### config.mk
export PLATFORM = ihp-sg13g2
export DESIGN_NAME = voltage_bcd_convert
export DESIGN_NICKNAME = d
export VERILOG_FILES = /design/src/rtl/voltage_disp_pkg.sv /design/src/rtl/bcd_add3.sv /design/src/rtl/voltage_bcd_convert.sv
export SDC_FILE = /design/constraint.sdc
export NUM_CORES = 1
export LEC_CHECK = 0
export ABC_AREA = 1
export BUFFER_PORTS_ARGS = -buffer_cell sg13g2_buf_4
export CAP_MARGIN = 20
export CELL_PAD_IN_SITES_DETAIL_PLACEMENT = 1
export CELL_PAD_IN_SITES_GLOBAL_PLACEMENT = 1
export CORE_AREA = 22 22 141 144
export DETAILED_ROUTE_END_ITERATION = 8
export DIE_AREA = 0 0 163 166
export GPL_ROUTABILITY_DRIVEN = 0
export PLACE_DENSITY_LB_ADDON = 0.15
export SYNTH_ARGS = -nofsm -noshare
export SYNTH_HDL_FRONTEND = slang
export SYNTH_SLANG_ARGS = --single-unit
### constraint.sdc
create_clock -name clk -period 1.35 [get_ports clk]
set_input_delay 0.135 -clock clk [delete_from_list [all_inputs] [get_ports clk]]
set_output_delay 0.135 -clock clk [all_outputs]
set_load 0.01 [all_outputs]
### src/rtl/voltage_disp_pkg.sv
// Shared definitions for the voltage display path: FSM encoding, default
// geometry of the BCD converter and the iteration counter width helper.
package voltage_disp_pkg;

    typedef enum logic [1:0] {
        StIdle  = 2'd0,
        StShift = 2'd1,
        StDone  = 2'd2
    } conv_state_e;

    localparam int unsigned IN_W_DEF    = 16;
    localparam int unsigned DIGITS_DEF  = 4;
    localparam int unsigned MAX_VAL_DEF = 9999;
    localparam int unsigned DP_POS_DEF  = 2;

    // Width of a counter that has to reach n-1 (never narrower than 1 bit).
    function automatic int unsigned iter_width(input int unsigned n);
        return (n > 1) ? $clog2(n) : 1;
    endfunction

endpackage

### src/rtl/bcd_add3.sv
// Double-dabble correction for one BCD nibble: add 3 when the digit is >= 5
// so that the following left shift carries correctly into the next digit.
module bcd_add3 (
    input  logic [3:0] din,
    output logic [3:0] dout
);

    // Conditional add-3 correction.
    always_comb begin
        dout = din;
        if (din >= 4'd5) begin
            dout = din + 4'd3;
        end
    end

endmodule

### src/rtl/voltage_bcd_convert.sv
// Converts the calibrated voltage word (volts x100) to packed BCD digits with
// a sequential double-dabble loop, and derives the leading-zero blank mask and
// decimal-point mask for the seven-segment scan driver. A single pending slot
// catches a strobe that arrives while a conversion is in flight.
module voltage_bcd_convert
    import voltage_disp_pkg::*;
#(
    parameter int unsigned IN_W    = IN_W_DEF,
    parameter int unsigned DIGITS  = DIGITS_DEF,
    parameter int unsigned MAX_VAL = MAX_VAL_DEF,
    parameter int unsigned DP_POS  = DP_POS_DEF
) (
    input  logic                  clk,
    input  logic                  rst_n,
    input  logic [IN_W-1:0]       voltage,
    input  logic                  voltage_valid,
    output logic [4*DIGITS-1:0]   bcd,
    output logic [DIGITS-1:0]     blank,
    output logic [DIGITS-1:0]     dp_mask,
    output logic                  overrange,
    output logic                  bcd_valid,
    output logic                  busy
);

    localparam int unsigned BCD_W  = 4 * DIGITS;
    localparam int unsigned SR_W   = BCD_W + IN_W;
    localparam int unsigned ITER_W = iter_width(IN_W);

    localparam logic [IN_W-1:0]   MAX_V     = IN_W'(MAX_VAL);
    localparam logic [ITER_W-1:0] LAST_ITER = ITER_W'(IN_W - 1);
    localparam logic [DIGITS-1:0] DP_MASK   = DIGITS'(1 << DP_POS);
    // Digits above the decimal point start out blanked (display shows "0.00").
    localparam logic [DIGITS-1:0] BLANK_RST = ~DIGITS'((1 << (DP_POS + 1)) - 1);

    conv_state_e          state_q, state_d;
    logic [SR_W-1:0]      sr_q, sr_d;
    logic [ITER_W-1:0]    iter_q, iter_d;
    logic [IN_W-1:0]      pend_q, pend_d;
    logic                 pend_flag_q, pend_flag_d;
    logic                 ovr_q, ovr_d;
    logic [BCD_W-1:0]     bcd_q, bcd_d;
    logic [DIGITS-1:0]    blank_q, blank_d;
    logic                 overrange_q, overrange_d;
    logic                 bcd_valid_q, bcd_valid_d;

    logic [BCD_W-1:0]     adj;
    logic [SR_W-1:0]      shifted;
    logic [BCD_W-1:0]     final_bcd;
    logic [DIGITS-1:0]    blank_calc;
    logic                 load;
    logic [IN_W-1:0]      load_src;

    function automatic logic [IN_W-1:0] clamp(input logic [IN_W-1:0] v);
        return (v > MAX_V) ? MAX_V : v;
    endfunction

    // Per-digit add-3 correction ahead of every shift.
    for (genvar g = 0; g < DIGITS; g++) begin : g_add3
        bcd_add3 u_add3 (
            .din  (sr_q[IN_W + 4*g +: 4]),
            .dout (adj[4*g +: 4])
        );
    end

    assign shifted   = {adj[BCD_W-2:0], sr_q[IN_W-1:0], 1'b0};
    assign final_bcd = sr_q[SR_W-1 -: BCD_W];

    // Leading-zero suppression: only digits above the decimal point may blank.
    always_comb begin
        logic above;
        blank_calc = '0;
        above      = 1'b1;
        for (int i = int'(DIGITS) - 1; i > int'(DP_POS); i--) begin
            blank_calc[i] = above && (final_bcd[4*i +: 4] == 4'd0);
            above         = blank_calc[i];
        end
    end

    // Next-state, datapath and output-register update.
    always_comb begin
        state_d     = state_q;
        sr_d        = sr_q;
        iter_d      = iter_q;
        pend_d      = pend_q;
        pend_flag_d = pend_flag_q;
        ovr_d       = ovr_q;
        bcd_d       = bcd_q;
        blank_d     = blank_q;
        overrange_d = overrange_q;
        bcd_valid_d = 1'b0;
        load        = 1'b0;
        load_src    = voltage;

        unique case (state_q)
            StIdle: begin
                if (voltage_valid) begin
                    load    = 1'b1;
                    state_d = StShift;
                end
            end
            StShift: begin
                sr_d   = shifted;
                iter_d = iter_q + 1'b1;
                if (iter_q == LAST_ITER) begin
                    state_d = StDone;
                end
                // Newest strobe wins; an older pending value is dropped.
                if (voltage_valid) begin
                    pend_d      = voltage;
                    pend_flag_d = 1'b1;
                end
            end
            StDone: begin
                bcd_d       = final_bcd;
                blank_d     = blank_calc;
                overrange_d = ovr_q;
                bcd_valid_d = 1'b1;
                // A live strobe outranks the pending slot, which is then discarded.
                if (voltage_valid) begin
                    load        = 1'b1;
                    pend_flag_d = 1'b0;
                    state_d     = StShift;
                end else if (pend_flag_q) begin
                    load        = 1'b1;
                    load_src    = pend_q;
                    pend_flag_d = 1'b0;
                    state_d     = StShift;
                end else begin
                    state_d = StIdle;
                end
            end
            default: state_d = StIdle;
        endcase

        if (load) begin
            sr_d   = {{BCD_W{1'b0}}, clamp(load_src)};
            ovr_d  = (load_src > MAX_V);
            iter_d = '0;
        end
    end

    // State and datapath registers; reset aborts any conversion in flight.
    always_ff @(posedge clk or negedge rst_n) begin
        if (!rst_n) begin
            state_q     <= StIdle;
            sr_q        <= '0;
            iter_q      <= '0;
            pend_q      <= '0;
            pend_flag_q <= 1'b0;
            ovr_q       <= 1'b0;
            bcd_q       <= '0;
            blank_q     <= BLANK_RST;
            overrange_q <= 1'b0;
            bcd_valid_q <= 1'b0;
        end else begin
            state_q     <= state_d;
            sr_q        <= sr_d;
            iter_q      <= iter_d;
            pend_q      <= pend_d;
            pend_flag_q <= pend_flag_d;
            ovr_q       <= ovr_d;
            bcd_q       <= bcd_d;
            blank_q     <= blank_d;
            overrange_q <= overrange_d;
            bcd_valid_q <= bcd_valid_d;
        end
    end

    assign bcd       = bcd_q;
    assign blank     = blank_q;
    assign dp_mask   = DP_MASK;
    assign overrange = overrange_q;
    assign bcd_valid = bcd_valid_q;
    assign busy      = (state_q != StIdle);

endmodule

==> results.tsv, run 1 <==
stage	metric	value	unit
status	status	finished, violations left	
status	violations	max-fanout violations	
min_path	min_to	pend_q[14]$_DFFE_PN0P_	
clocking	clk_pin_slew_worst_paths	0.03	ns
worst_setup_path	path_cells	inv_4 > nor2_2 > nand3_1 > buf_4 > buf_1 > nand2_1 > nand2_1 > nor2_1 > nand2_1 > nand2_1 > nand2_2 > nand2_2 > buf_1 > nand3_1 > nand2_1	
yosys	yosysSeqAreaShare	0.576	
worst_setup_path	crit_required	1.56	ns
grt	grt_usage	0.0640	
clocking	cts_max_level	4	
pwr	vdd_drop_max	11.5	mV
placement	place_ws	-0.0704	ns
clocking	cts_inserted_buffers	17	
floorplanning	num_rows	32	
layout	finish.utilization	0.564	
timing	relSlewSlack	0.901	
min_path	hp-class	in -> reg	
floorplanning	coreArea	14300	sq um
layout	areaGrowthSynthToFinish	26.8	%
floorplanning	die_area	27100	sq um
worst_setup_path	crit_top_cell	nand2_1	
grt	grt_pass1_wl	20.0	mm
yosys	synth_area	6370	sq um
timing	fin_crit	1.34	ns
routing	drt_iter0_drc	129	
placement	dpl_cell_area	7210	sq um
worst_setup_path	critPathMaxFanout	5	
worst_setup_path	crit_path_max_incr_delay	0.20	ns
worst_setup_path	rr_endpoint	sr_q[11]$_DFFE_PN0P_	
worst_setup_path	r2r.worst_path.cells	15	
timing	slew_viol_final	0	
layout	multi_input_area	2270	sq um
layout	n_fill_cell	958	
yosys	postSynthCellCount	395	
timing	hold_violations	0	
routing	detail_route.vias_per_cell	5.67	
routing	num_vias	2959	
layout	fin_nets	538	
routing	wirelength	12.2	mm
pwr	leakage	395	nW
worst_setup_path	crit_path_start_kind	register	
timing	setup_slack	0.0128	ns
yosys	ys_types	24	
clocking	clock-sinks	75	
run	maxCapViolations	0	
pwr	p_per_area	823	nW/um^2
yosys	synth_flop_cell	dfrbpq_1	
yosys	yosysWarnings	1	
timing	rsz0062_at_grt	true	
clocking	clk_path_buf_depth	2	
floorplanning	fp.dieH	166	um
min_path	holdPathStages	3	
timing	finalSetupViolations	0	
floorplanning	tap_cells	0	
layout	fin_cells	522	
placement	hpwl	9.49	mm
grt	antenna_found_initial	0	
timing	period_share	0.991	
layout	antenna_cells	0	
layout	layout-drive-gt1-share	0.174	
worst_setup_path	rrSetupSlack	0.01	ns
grt	grt_pass1_vias	3188	
min_path	hold_start	voltage[14]	
timing	worst_pin_slew	0.249	ns
worst_setup_path	critPathCaptureType	register	
clocking	cts_tree	built	
routing	route.detailed.drc	0	
grt	grt_max_degree	17	
grt	grt_overflow	0	
placement	port_buffers	38	
worst_setup_path	arrival	1.55	ns
timing	drv_fanout	1	
timing	holdWs	0.0131	ns
clocking	clock-root-buffer	buf_4	
yosys	synth-seq-cells	75	
worst_setup_path	path_delay_family	simple AND/OR/NAND/NOR gates	
routing	avgRoutedWirePerCell	23.4	um
worst_setup_path	critPathBufInv	4	
floorplanning	die_w	163	um
placement	dp.cells	471	
worst_setup_path	path_class	reg -> reg	
layout	final_area	8080	sq um
clocking	insertion_delay	0.33	ns
worst_setup_path	timing.rr.start	state_q[1]$_DFFE_PN0P_	
floorplanning	pin_count	46	
layout	ff_latch_area	3680	sq um
floorplanning	initial_core_util	0.444	
routing	ant_nets	0	
worst_setup_path	crit_slowest_cell	dfrbpq_2	
timing	max_freq	0.748	GHz
timing	skew	0.00242	ns
routing	detailedRoute.firstPassIterationCount	4	
yosys	syn_avg_cell_area	16.1	sq um
==> synthesized netlist by cell type, types with 2 or more instances <==
cell type	count	area, sq um
mux2_1	9	163
buf_2	2	18.1
nand4_1	6	65.3
buf_8	2	47.2
and2_1	2	18.1
nor3_1	3	27.2
nand3_1	15	136
inv_1	44	240
a22oi_1	15	163
buf_1	18	131
a21o_1	6	76.2
nor2_2	3	32.7
dfrbpq_1	75	3670
a21oi_1	27	245
nor2_1	42	305
nand2_2	4	43.5
nand2_1	74	537
o21ai_1	40	363
a221oi_1	3	43.5
==> how the worst max path moves through the flow <==
| stage | to | slack (ns) | from | cells after the start |
|---|---|---|---|---|
| finish | sr_q[11]$_DFFE_PN0P_ | 0.01 | state_q[1]$_DFFE_PN0P_ | 15 |
| global route | sr_q[5]$_DFFE_PN0P_ | -0.09 | state_q[1]$_DFFE_PN0P_ | 15 |
| CTS | sr_q[11]$_DFFE_PN0P_ | 0.004 | state_q[1]$_DFFE_PN0P_ | 15 |
| detailed placement | blank[3]$_DFFE_PN1P_ | -0.07 | state_q[1]$_DFFE_PN0P_ | 9 |
| global placement | blank[3]$_DFFE_PN1P_ | -0.02 | state_q[1]$_DFFE_PN0P_ | 9 |
| floorplan | sr_q[3]$_DFFE_PN0P_ | 0.13 | state_q[1]$_DFFE_PN0P_ | 14 |
==> stage by stage <==
step / TNS [ns] / power, W
CTS: 0 / 0.00670
floorplan: 0 / 0.00455
global placement: -0.0416 / 0.00509
finish: 0 / 0.00665
detailed placement: -0.454 / 0.00516
global route: -0.685 / 0.00699
==> cell families after synthesis <==
kind of cell	Yosys count	synth area share
multiplexers	9	0.0256
AND/OR/NAND/NOR	150	0.184
flip-flops	75	0.576
buffers and inverters	68	0.0717
other	2	0.00228
AO/OA/AOI/OAI	91	0.140
==> per-layer routing <==
layer,up-vias,part of all wire,track usage,wire [um]
Metal1,1603,-,-,-
Metal2,1332,0.59,0.168,7190
Metal3,22,0.41,0.0958,4990
Metal4,2,0.0040,0,49
Metal5,-,0.00049,0,6
==> report_power, final <==
part | internal (W) | switching, W
Clock | 0.000903 | 0.000588
Combinational | 0.000600 | 0.000678
Sequential | 0.00368 | 0.000200
Total | 0.00519 | 0.00147
==> cells in the final DEF, fill, tap and decap left out, types with 6 or more instances in the layout <==
master	netlist	final
buf_1	18	54
nand2_1	74	67
o21ai_1	40	40
dlygate4sd3_1	0	16
a21oi_1	27	26
a21o_1	6	6
tielo	1	6
buf_4	1	40
nor2_1	42	40
mux2_1	9	9
dfrbpq_1	75	74
nand2_2	4	11
buf_8	2	21
inv_1	44	47
nand3_1	15	15
a22oi_1	15	15
buf_2	2	9
nand4_1	6	6
==> state kept, by name (all words and copies together), names as in the netlist <==
register,flops
ovr_q,1
pend_flag_q,1
blank,1
overrange,1
sr_q,32
bcd_valid,1
pend_q,16
iter_q,4
bcd,16
state_q,2
==> worst register-to-register path, delay by kind of cell, from the launching register on <==
family	cells	stage delay, ns
DFF	1	0.20
buffers and inverters	4	0.30
and+or+nand+nor	11	0.73
==> final cells by class <==
type | count | share of cell area
clock buffer | 17 | 0.0485
clock inverter | 5 | 0.00337
inverter | 45 | 0.0314
multi-input combinational | 250 | 0.280
sequential | 75 | 0.455
tie | 7 | 0.00628
timing repair buffer | 123 | 0.175
==> timing repair <==
item	CTS	global route
hold buffers	14	2
setup buffers	0	13
hold endpoints to repair	15	2
pin swaps	0	10
gates resized for setup	3	21
setup endpoints to repair	15	26
(Power assumes the default switching activity.)
==> inputs of run 2 (changes only) <==
- CORE_AREA: 22 22 141 144 -> 22 22 138 141
- DIE_AREA: 0 0 163 166 -> 0 0 160 163
- clock period: 1.35 -> 1.7 ns (I/O delays scaled with it)
==> run 2 against run 1 <==
  * The run still ends with max-fanout violations unresolved
  * Critical path type unchanged
  * Sequential power is 21% lower
  * First-iteration DRC count fell by 47%
  * Die area decreased by 3.6%
  * Clock power fell by 21%
  * Count of clock-buffer cells in the layout is the same
  * Non-clock buffer count fell by 38
  * Critical endpoint is now sr_q[4]$_DFFE_PN0P_
  * Largest power group unchanged
==> results.tsv, run 2 (synthesis results as in run 1) <==
stage	metric	value	unit
timing	relSlewSlack	0.893	
placement	hpwl	9.14	mm
routing	metal4WireLength	88	um
timing	max_freq	0.659	GHz
grt	grt_max_degree	17	
layout	n_fill_cell	917	
timing	finalSetupViolations	0	
timing	holdWs	0.0360	ns
timing	fin_crit	1.52	ns
routing	route.detailed.drc	0	
worst_setup_path	path_class	reg -> reg	
worst_setup_path	timing.rr.start	state_q[1]$_DFFE_PN0P_	
floorplanning	initial_core_util	0.470	
layout	antenna_cells	0	
worst_setup_path	startpoint	state_q[1]$_DFFE_PN0P_	
run	maxCapViolations	0	
pwr	p_per_area	693	nW/um^2
floorplanning	die_area	26100	sq um
grt	grt_pass1_vias	3117	
worst_setup_path	crit_path_max_incr_delay	0.20	ns
worst_setup_path	crit_path_start_kind	register	
layout	layout-drive-gt1-share	0.140	
grt	grt_overflow	0	
routing	avgRoutedWirePerCell	24.2	um
worst_setup_path	crit_top_cell	nand2_1	
grt	grt_usage	0.0638	
layout	multi_input_area	2230	sq um
layout	top_register	sr_q	
worst_setup_path	critPathMaxFanout	7	
routing	detail_route.vias_per_cell	5.89	
routing	wirelength	11.7	mm
worst_setup_path	r2r.worst_path.cells	13	
clocking	clock-sinks	75	
clocking	clk_path_buf_depth	2	
status	violations	max-fanout violations	
clocking	cts_inserted_buffers	17	
timing	slew_viol_final	0	
routing	num_vias	2849	
min_path	holdPathStages	3	
worst_setup_path	arrival	1.71	ns
min_path	hp-class	in -> reg	
timing	rsz0062_at_grt	false	
worst_setup_path	crit_required	1.90	ns
routing	drt_iter0_drc	69	
worst_setup_path	path_cells	inv_2 > nor2_2 > buf_1 > nand4_1 > nand2_1 > nand2_1 > nor2_1 > nand2_1 > nand2_2 > nand2_2 > buf_2 > nand3_1 > nand2_1	
worst_setup_path	rr_endpoint	sr_q[4]$_DFFE_PN0P_	
layout	areaGrowthSynthToFinish	18.1	%
layout	layout.cells.most_common	dfrbpq_1	
clocking	clk_pin_slew_worst_paths	0.03	ns
placement	port_buffers	38	
pwr	vdd_drop_max	6.34	mV
timing	drv_fanout	1	
clocking	postCtsSetupBuffers	0	
timing	skew	0.00327	ns
status	status	finished, violations left	
floorplanning	coreArea	13600	sq um
worst_setup_path	crit_slowest_cell	dfrbpq_1	
timing	worst_pin_slew	0.268	ns
clocking	clock-root-buffer	buf_4	
floorplanning	num_rows	31	
layout	fin_nets	500	
timing	period_share	0.892	
routing	detailedRoute.firstPassIterationCount	4	
min_path	hold_start	voltage[12]	
min_path	min_to	pend_q[12]$_DFFE_PN0P_	
routing	wl_metal3	5.18	mm
routing	ant_nets	0	
timing	hold_violations	0	
grt	grt_pass1_wl	19.2	mm
worst_setup_path	rrSetupSlack	0.18	ns
clocking	cts_max_level	4	
floorplanning	pin_count	46	
layout	ff_latch_area	3670	sq um
clocking	cts_tree	built	
timing	finalSetupTns	0	ns
worst_setup_path	critPathCaptureType	register	
clocking	insertion_delay	0.33	ns
floorplanning	die_w	160	um
layout	largest_register_ff_count	32	
routing	metal2_length	6.46	mm
floorplanning	tap_cells	0	
layout	final_cell_mix	75 x dfrbpq_1, 74 x nand2_1, 49 x inv_1, 42 x nor2_1, 42 x buf_1	
clocking	cts_hold_buf	0	
pwr	leakage	372	nW
floorplanning	fp.dieH	163	um
grt	antenna_found_initial	0	
run 2: worst max-delay path by stage:
stage / to / slack [ns] / cells after the start
3_5_place_dp: sr_q[4]$_DFFE_PN0P_ / 0.15 / 13
6_report: sr_q[4]$_DFFE_PN0P_ / 0.18 / 13
4_1_cts: sr_q[4]$_DFFE_PN0P_ / 0.13 / 13
5_1_grt: sr_q[4]$_DFFE_PN0P_ / 0.009 / 14
2_1_floorplan: sr_q[3]$_DFFE_PN0P_ / 0.48 / 14
3_3_place_gp: sr_q[3]$_DFFE_PN0P_ / 0.25 / 15
run 2: power breakdown:
part,internal (W),switching (W)
clock network,0.000716,0.000461
logic,0.000448,0.000510
registers,0.00293,0.000150
total,0.00409,0.00112
run 2: worst max-delay path, delay by kind of cell (launching register included):
family	cells	cell delay [ns]
buffers and inverters	3	0.37
flip-flops	1	0.20
AND/OR/NAND/NOR	10	0.81
run 2: metrics by stage:
| step | utilization | power, W | setup WS (ns) | std cells | instance area (sq um) |
|---|---|---|---|---|---|
| 3_5_place_dp | 0.524 | 0.00407 | 0.148 | 462 | 7110 |
| 6_report | 0.555 | 0.00521 | 0.183 | 484 | 7530 |
| 5_1_grt | 0.555 | 0.00546 | 0.00894 | 484 | 7530 |
| 3_3_place_gp | 0.524 | 0.00404 | 0.250 | 462 | 7110 |
| 2_1_floorplan | - | 0.00362 | 0.476 | 400 | 6410 |
| 4_1_cts | 0.555 | 0.00527 | 0.134 | 484 | 7520 |
run 2: metal layers:
| layer | global-route usage | vias up | share of wire |
|---|---|---|---|
| Metal5 | 0 | - | 0 |
| Metal4 | 0 | 0 | 0.0075 |
| Metal3 | 0.101 | 19 | 0.44 |
| Metal2 | 0.163 | 1302 | 0.55 |
| Metal1 | - | 1528 | - |
run 2: what timing repair did:
item,in CTS,in global routing
setup endpoints to repair,0,1
hold endpoints to repair,0,0
resized for setup,0,1
run 2: cell type report:
| class | instances | share of cell area |
|---|---|---|
| Sequential cell | 75 | 0.488 |
| Multi-Input combinational cell | 250 | 0.296 |
| Timing Repair Buffer | 85 | 0.121 |
| Clock buffer | 17 | 0.0521 |
| Inverter | 45 | 0.0328 |
| Tie cell | 7 | 0.00675 |
| Clock inverter | 5 | 0.00362 |
==> inputs of run 3 (changes only) <==
- ABC_AREA: 1 -> 0
==> run 3 against run 2 <==
  * Hold slack got worse by 0.0056 ns
  * Setup slack improved by 0.12 ns
  * Count of clock-buffer cells in the layout did not move
  * Cell area rose by 2.2%
  * Sequential power rose by 18%
  * Fmax rose by 8.9%
  * The flow still finishes with violations (max-fanout violations)
  * Via count fell by 2.5%
  * Synthesized cell count fell by 11%
  * Non-clock buffer count fell by 8
  * First-iteration DRC count rose by 120%
  * Utilization rose by 1.2 points
  * Cell count fell by 11%
==> results.tsv, run 3 <==
stage	metric	value	unit
routing	ant_nets	0	
pwr	combinationalPowerShare	0.231	
clocking	cts_tree	built	
timing	relSlewSlack	0.871	
min_path	hp-class	in -> async	
floorplanning	initial_core_util	0.490	
timing	skew	0.00197	ns
worst_setup_path	crit_top_cell	buf_1	
yosys	syn_avg_cell_area	18.9	sq um
grt	antenna_found_initial	0	
timing	rsz0062_at_grt	false	
grt	grt_pass1_wl	19.7	mm
routing	drt_iter0_drc	155	
grt	grt_usage	0.0670	
placement	hpwl	9.27	mm
timing	slew_viol_final	0	
clocking	clock-root-buffer	buf_4	
worst_setup_path	crit_path_max_incr_delay	0.23	ns
layout	fin_nets	446	
floorplanning	fp.dieH	163	um
yosys	yosysSeqAreaShare	0.553	
worst_setup_path	rrSetupSlack	0.31	ns
pwr	internal_power	0.00477	W
clocking	cts_inserted_buffers	17	
pwr	p_switching	0.00148	W
placement	dp.cells	407	
grt	grt_overflow	0	
pwr	clkPwrFrac	0.190	
layout	fin_cells	430	
yosys	yosysTopAreaCell	dfrbpq_1	
floorplanning	tap_cells	0	
yosys	synth_flop_cell	dfrbpq_1	
timing	period_share	0.819	
timing	max_freq	0.718	GHz
pwr	power	0.00625	W
pwr	vdd_drop_max	8.12	mV
worst_setup_path	crit_required	1.92	ns
placement	place_ws	0.329	ns
clocking	clk_pin_slew_worst_paths	0.03	ns
clocking	cts_max_level	4	
timing	fin_crit	1.39	ns
routing	num_vias	2777	
yosys	synth-seq-cells	75	
placement	port_buffers	38	
floorplanning	pin_count	46	
timing	worst_pin_slew	0.323	ns
worst_setup_path	timing.rr.start	state_q[0]$_DFFE_PN0P_	
routing	route.detailed.drc	0	
yosys	synth_most_common_cell	dfrbpq_1	
worst_setup_path	crit_slowest_cell	dfrbpq_1	
routing	wirelength	12.2	mm
routing	avgRoutedWirePerCell	28.3	um
layout	top_register	sr_q	
clocking	clock-sinks	75	
timing	setup_slack	0.307	ns
pwr	p_per_area	812	nW/um^2
yosys	yosysWarnings	1	
clocking	insertion_delay	0.34	ns
layout	antenna_cells	0	
worst_setup_path	rr_endpoint	sr_q[6]$_DFFE_PN0P_	
worst_setup_path	critPathCaptureType	register	
layout	largest_register_ff_count	32	
timing	holdWs	0.0303	ns
yosys	synth_area	6640	sq um
routing	detailedRoute.firstPassIterationCount	4	
pwr	leakage	375	nW
worst_setup_path	path_class	reg -> reg	
worst_setup_path	critPathMaxFanout	8	
layout	layout.cells.most_common	dfrbpq_1	
timing	hold_violations	0	
timing	drv_fanout	1	
pwr	swShare	0.237	
status	status	finished, violations left	
run	maxCapViolations	0	
floorplanning	die_w	160	um
yosys	postSynthCellCount	351	
routing	detail_route.vias_per_cell	6.46	
yosys	ys_top_cells_by_area	dfrbpq_1 55%, mux2_1 11%, o21ai_1 5.2%	
grt	grt_pass1_vias	2974	
floorplanning	num_rows	31	
worst_setup_path	path_cells	nand2b_2 > buf_1 > nor2_2 > a21o_2 > buf_1 > a21o_1	
timing	finalSetupTns	0	ns
layout	areaGrowthSynthToFinish	15.9	%
worst_setup_path	arrival	1.61	ns
clocking	postCtsSetupBuffers	0	
timing	finalSetupViolations	0	
yosys	yosysTopAreaCellShare	0.553	
clocking	clk_path_buf_depth	2	
floorplanning	coreArea	13600	sq um
layout	final_cell_mix	75 x dfrbpq_1, 39 x mux2_1, 39 x buf_4, 38 x o21ai_1, 36 x buf_1	
grt	grt_max_degree	17	
layout	layout-drive-gt1-share	0.153	
floorplanning	die_area	26100	sq um
pwr	seqPwrFrac	0.579	
yosys	synth_commonest_cells	75 x dfrbpq_1, 39 x mux2_1, 38 x o21ai_1	
worst_setup_path	r2r.worst_path.cells	6	
worst_setup_path	crit_path_start_kind	register	
yosys	ys_types	35	
status	violations	max-fanout violations	
run 3: changes by cell type after synthesis, moves of 6 or more:
cell and delta:
nand2_1 -49, inv_1 -35, mux2_1 +30, nor2_1 -18
a21oi_1 -10, nand2b_1 +9, or2_1 +8, nand3b_1 +6
xor2_1 +6
run 3: timing repair:
| action | in CTS | in global routing |
|---|---|---|
| hold buffers | 0 | 1 |
| gates resized for setup | 0 | 0 |
| hold endpoints to repair | 0 | 1 |
run 3: metal layers:
layer | global-route usage | routed length, um | vias up
Metal1 | - | - | 1449
Metal3 | 0.0951 | 4980 | 43
Metal4 | 0.000712 | 180 | 0
Metal2 | 0.184 | 6990 | 1285
Metal5 | 0 | 0 | -
run 3: final cells by class:
class	instances	area (sq um)
tie	7	50.8
inverter	9	49.0
timing repair buffer	77	847
sequential	75	3670
clock buffer	17	392
clock inverter	5	27.2
multi-input combinational	240	2650
fill	866	5860
run 3: worst max path at each step:
stage / startpoint / endpoint / slack [ns]
floorplan: state_q[0]$_DFFE_PN0P_ / sr_q[11]$_DFFE_PN0P_ / 0.71
global placement: state_q[0]$_DFFE_PN0P_ / sr_q[4]$_DFFE_PN0P_ / 0.40
detailed placement: state_q[0]$_DFFE_PN0P_ / sr_q[6]$_DFFE_PN0P_ / 0.33
CTS: state_q[0]$_DFFE_PN0P_ / sr_q[6]$_DFFE_PN0P_ / 0.30
global route: state_q[0]$_DFFE_PN0P_ / sr_q[6]$_DFFE_PN0P_ / 0.21
finish: state_q[0]$_DFFE_PN0P_ / sr_q[6]$_DFFE_PN0P_ / 0.31
run 3: cells by family (layout without fill, tap and decap cells):
logic type,Yosys count,count (layout),synth area share
compound gates,85,85,0.131
other cells,2,7,0.00219
mux,40,40,0.110
buf+inv,34,108,0.0446
simple gates,109,109,0.146
flops,75,75,0.553
xor+xnor,6,6,0.0131
run 3: metrics by stage:
step / utilization / area, sq um
2_1_floorplan: - / 6680
3_3_place_gp: 0.536 / 7260
3_5_place_dp: 0.536 / 7260
4_1_cts: 0.566 / 7680
5_1_grt: 0.568 / 7690
6_report: 0.568 / 7690
run 3: power groups by stage:
stage | Sequential, W | Clock (W) | Combinational, W
floorplan | 0.00355 | 0 | 0.00102
global placement | 0.00363 | 0 | 0.00139
detailed placement | 0.00365 | 0 | 0.00145
CTS | 0.00363 | 0.00121 | 0.00146
global route | 0.00369 | 0.00128 | 0.00161
finish | 0.00362 | 0.00119 | 0.00145
run 3: critical path, delay by kind of cell (launching register included):
kind            cells  cell delay, ns
simple gates        2            0.37
compound gates      2            0.31
flops               1            0.23
buf+inv             2            0.36
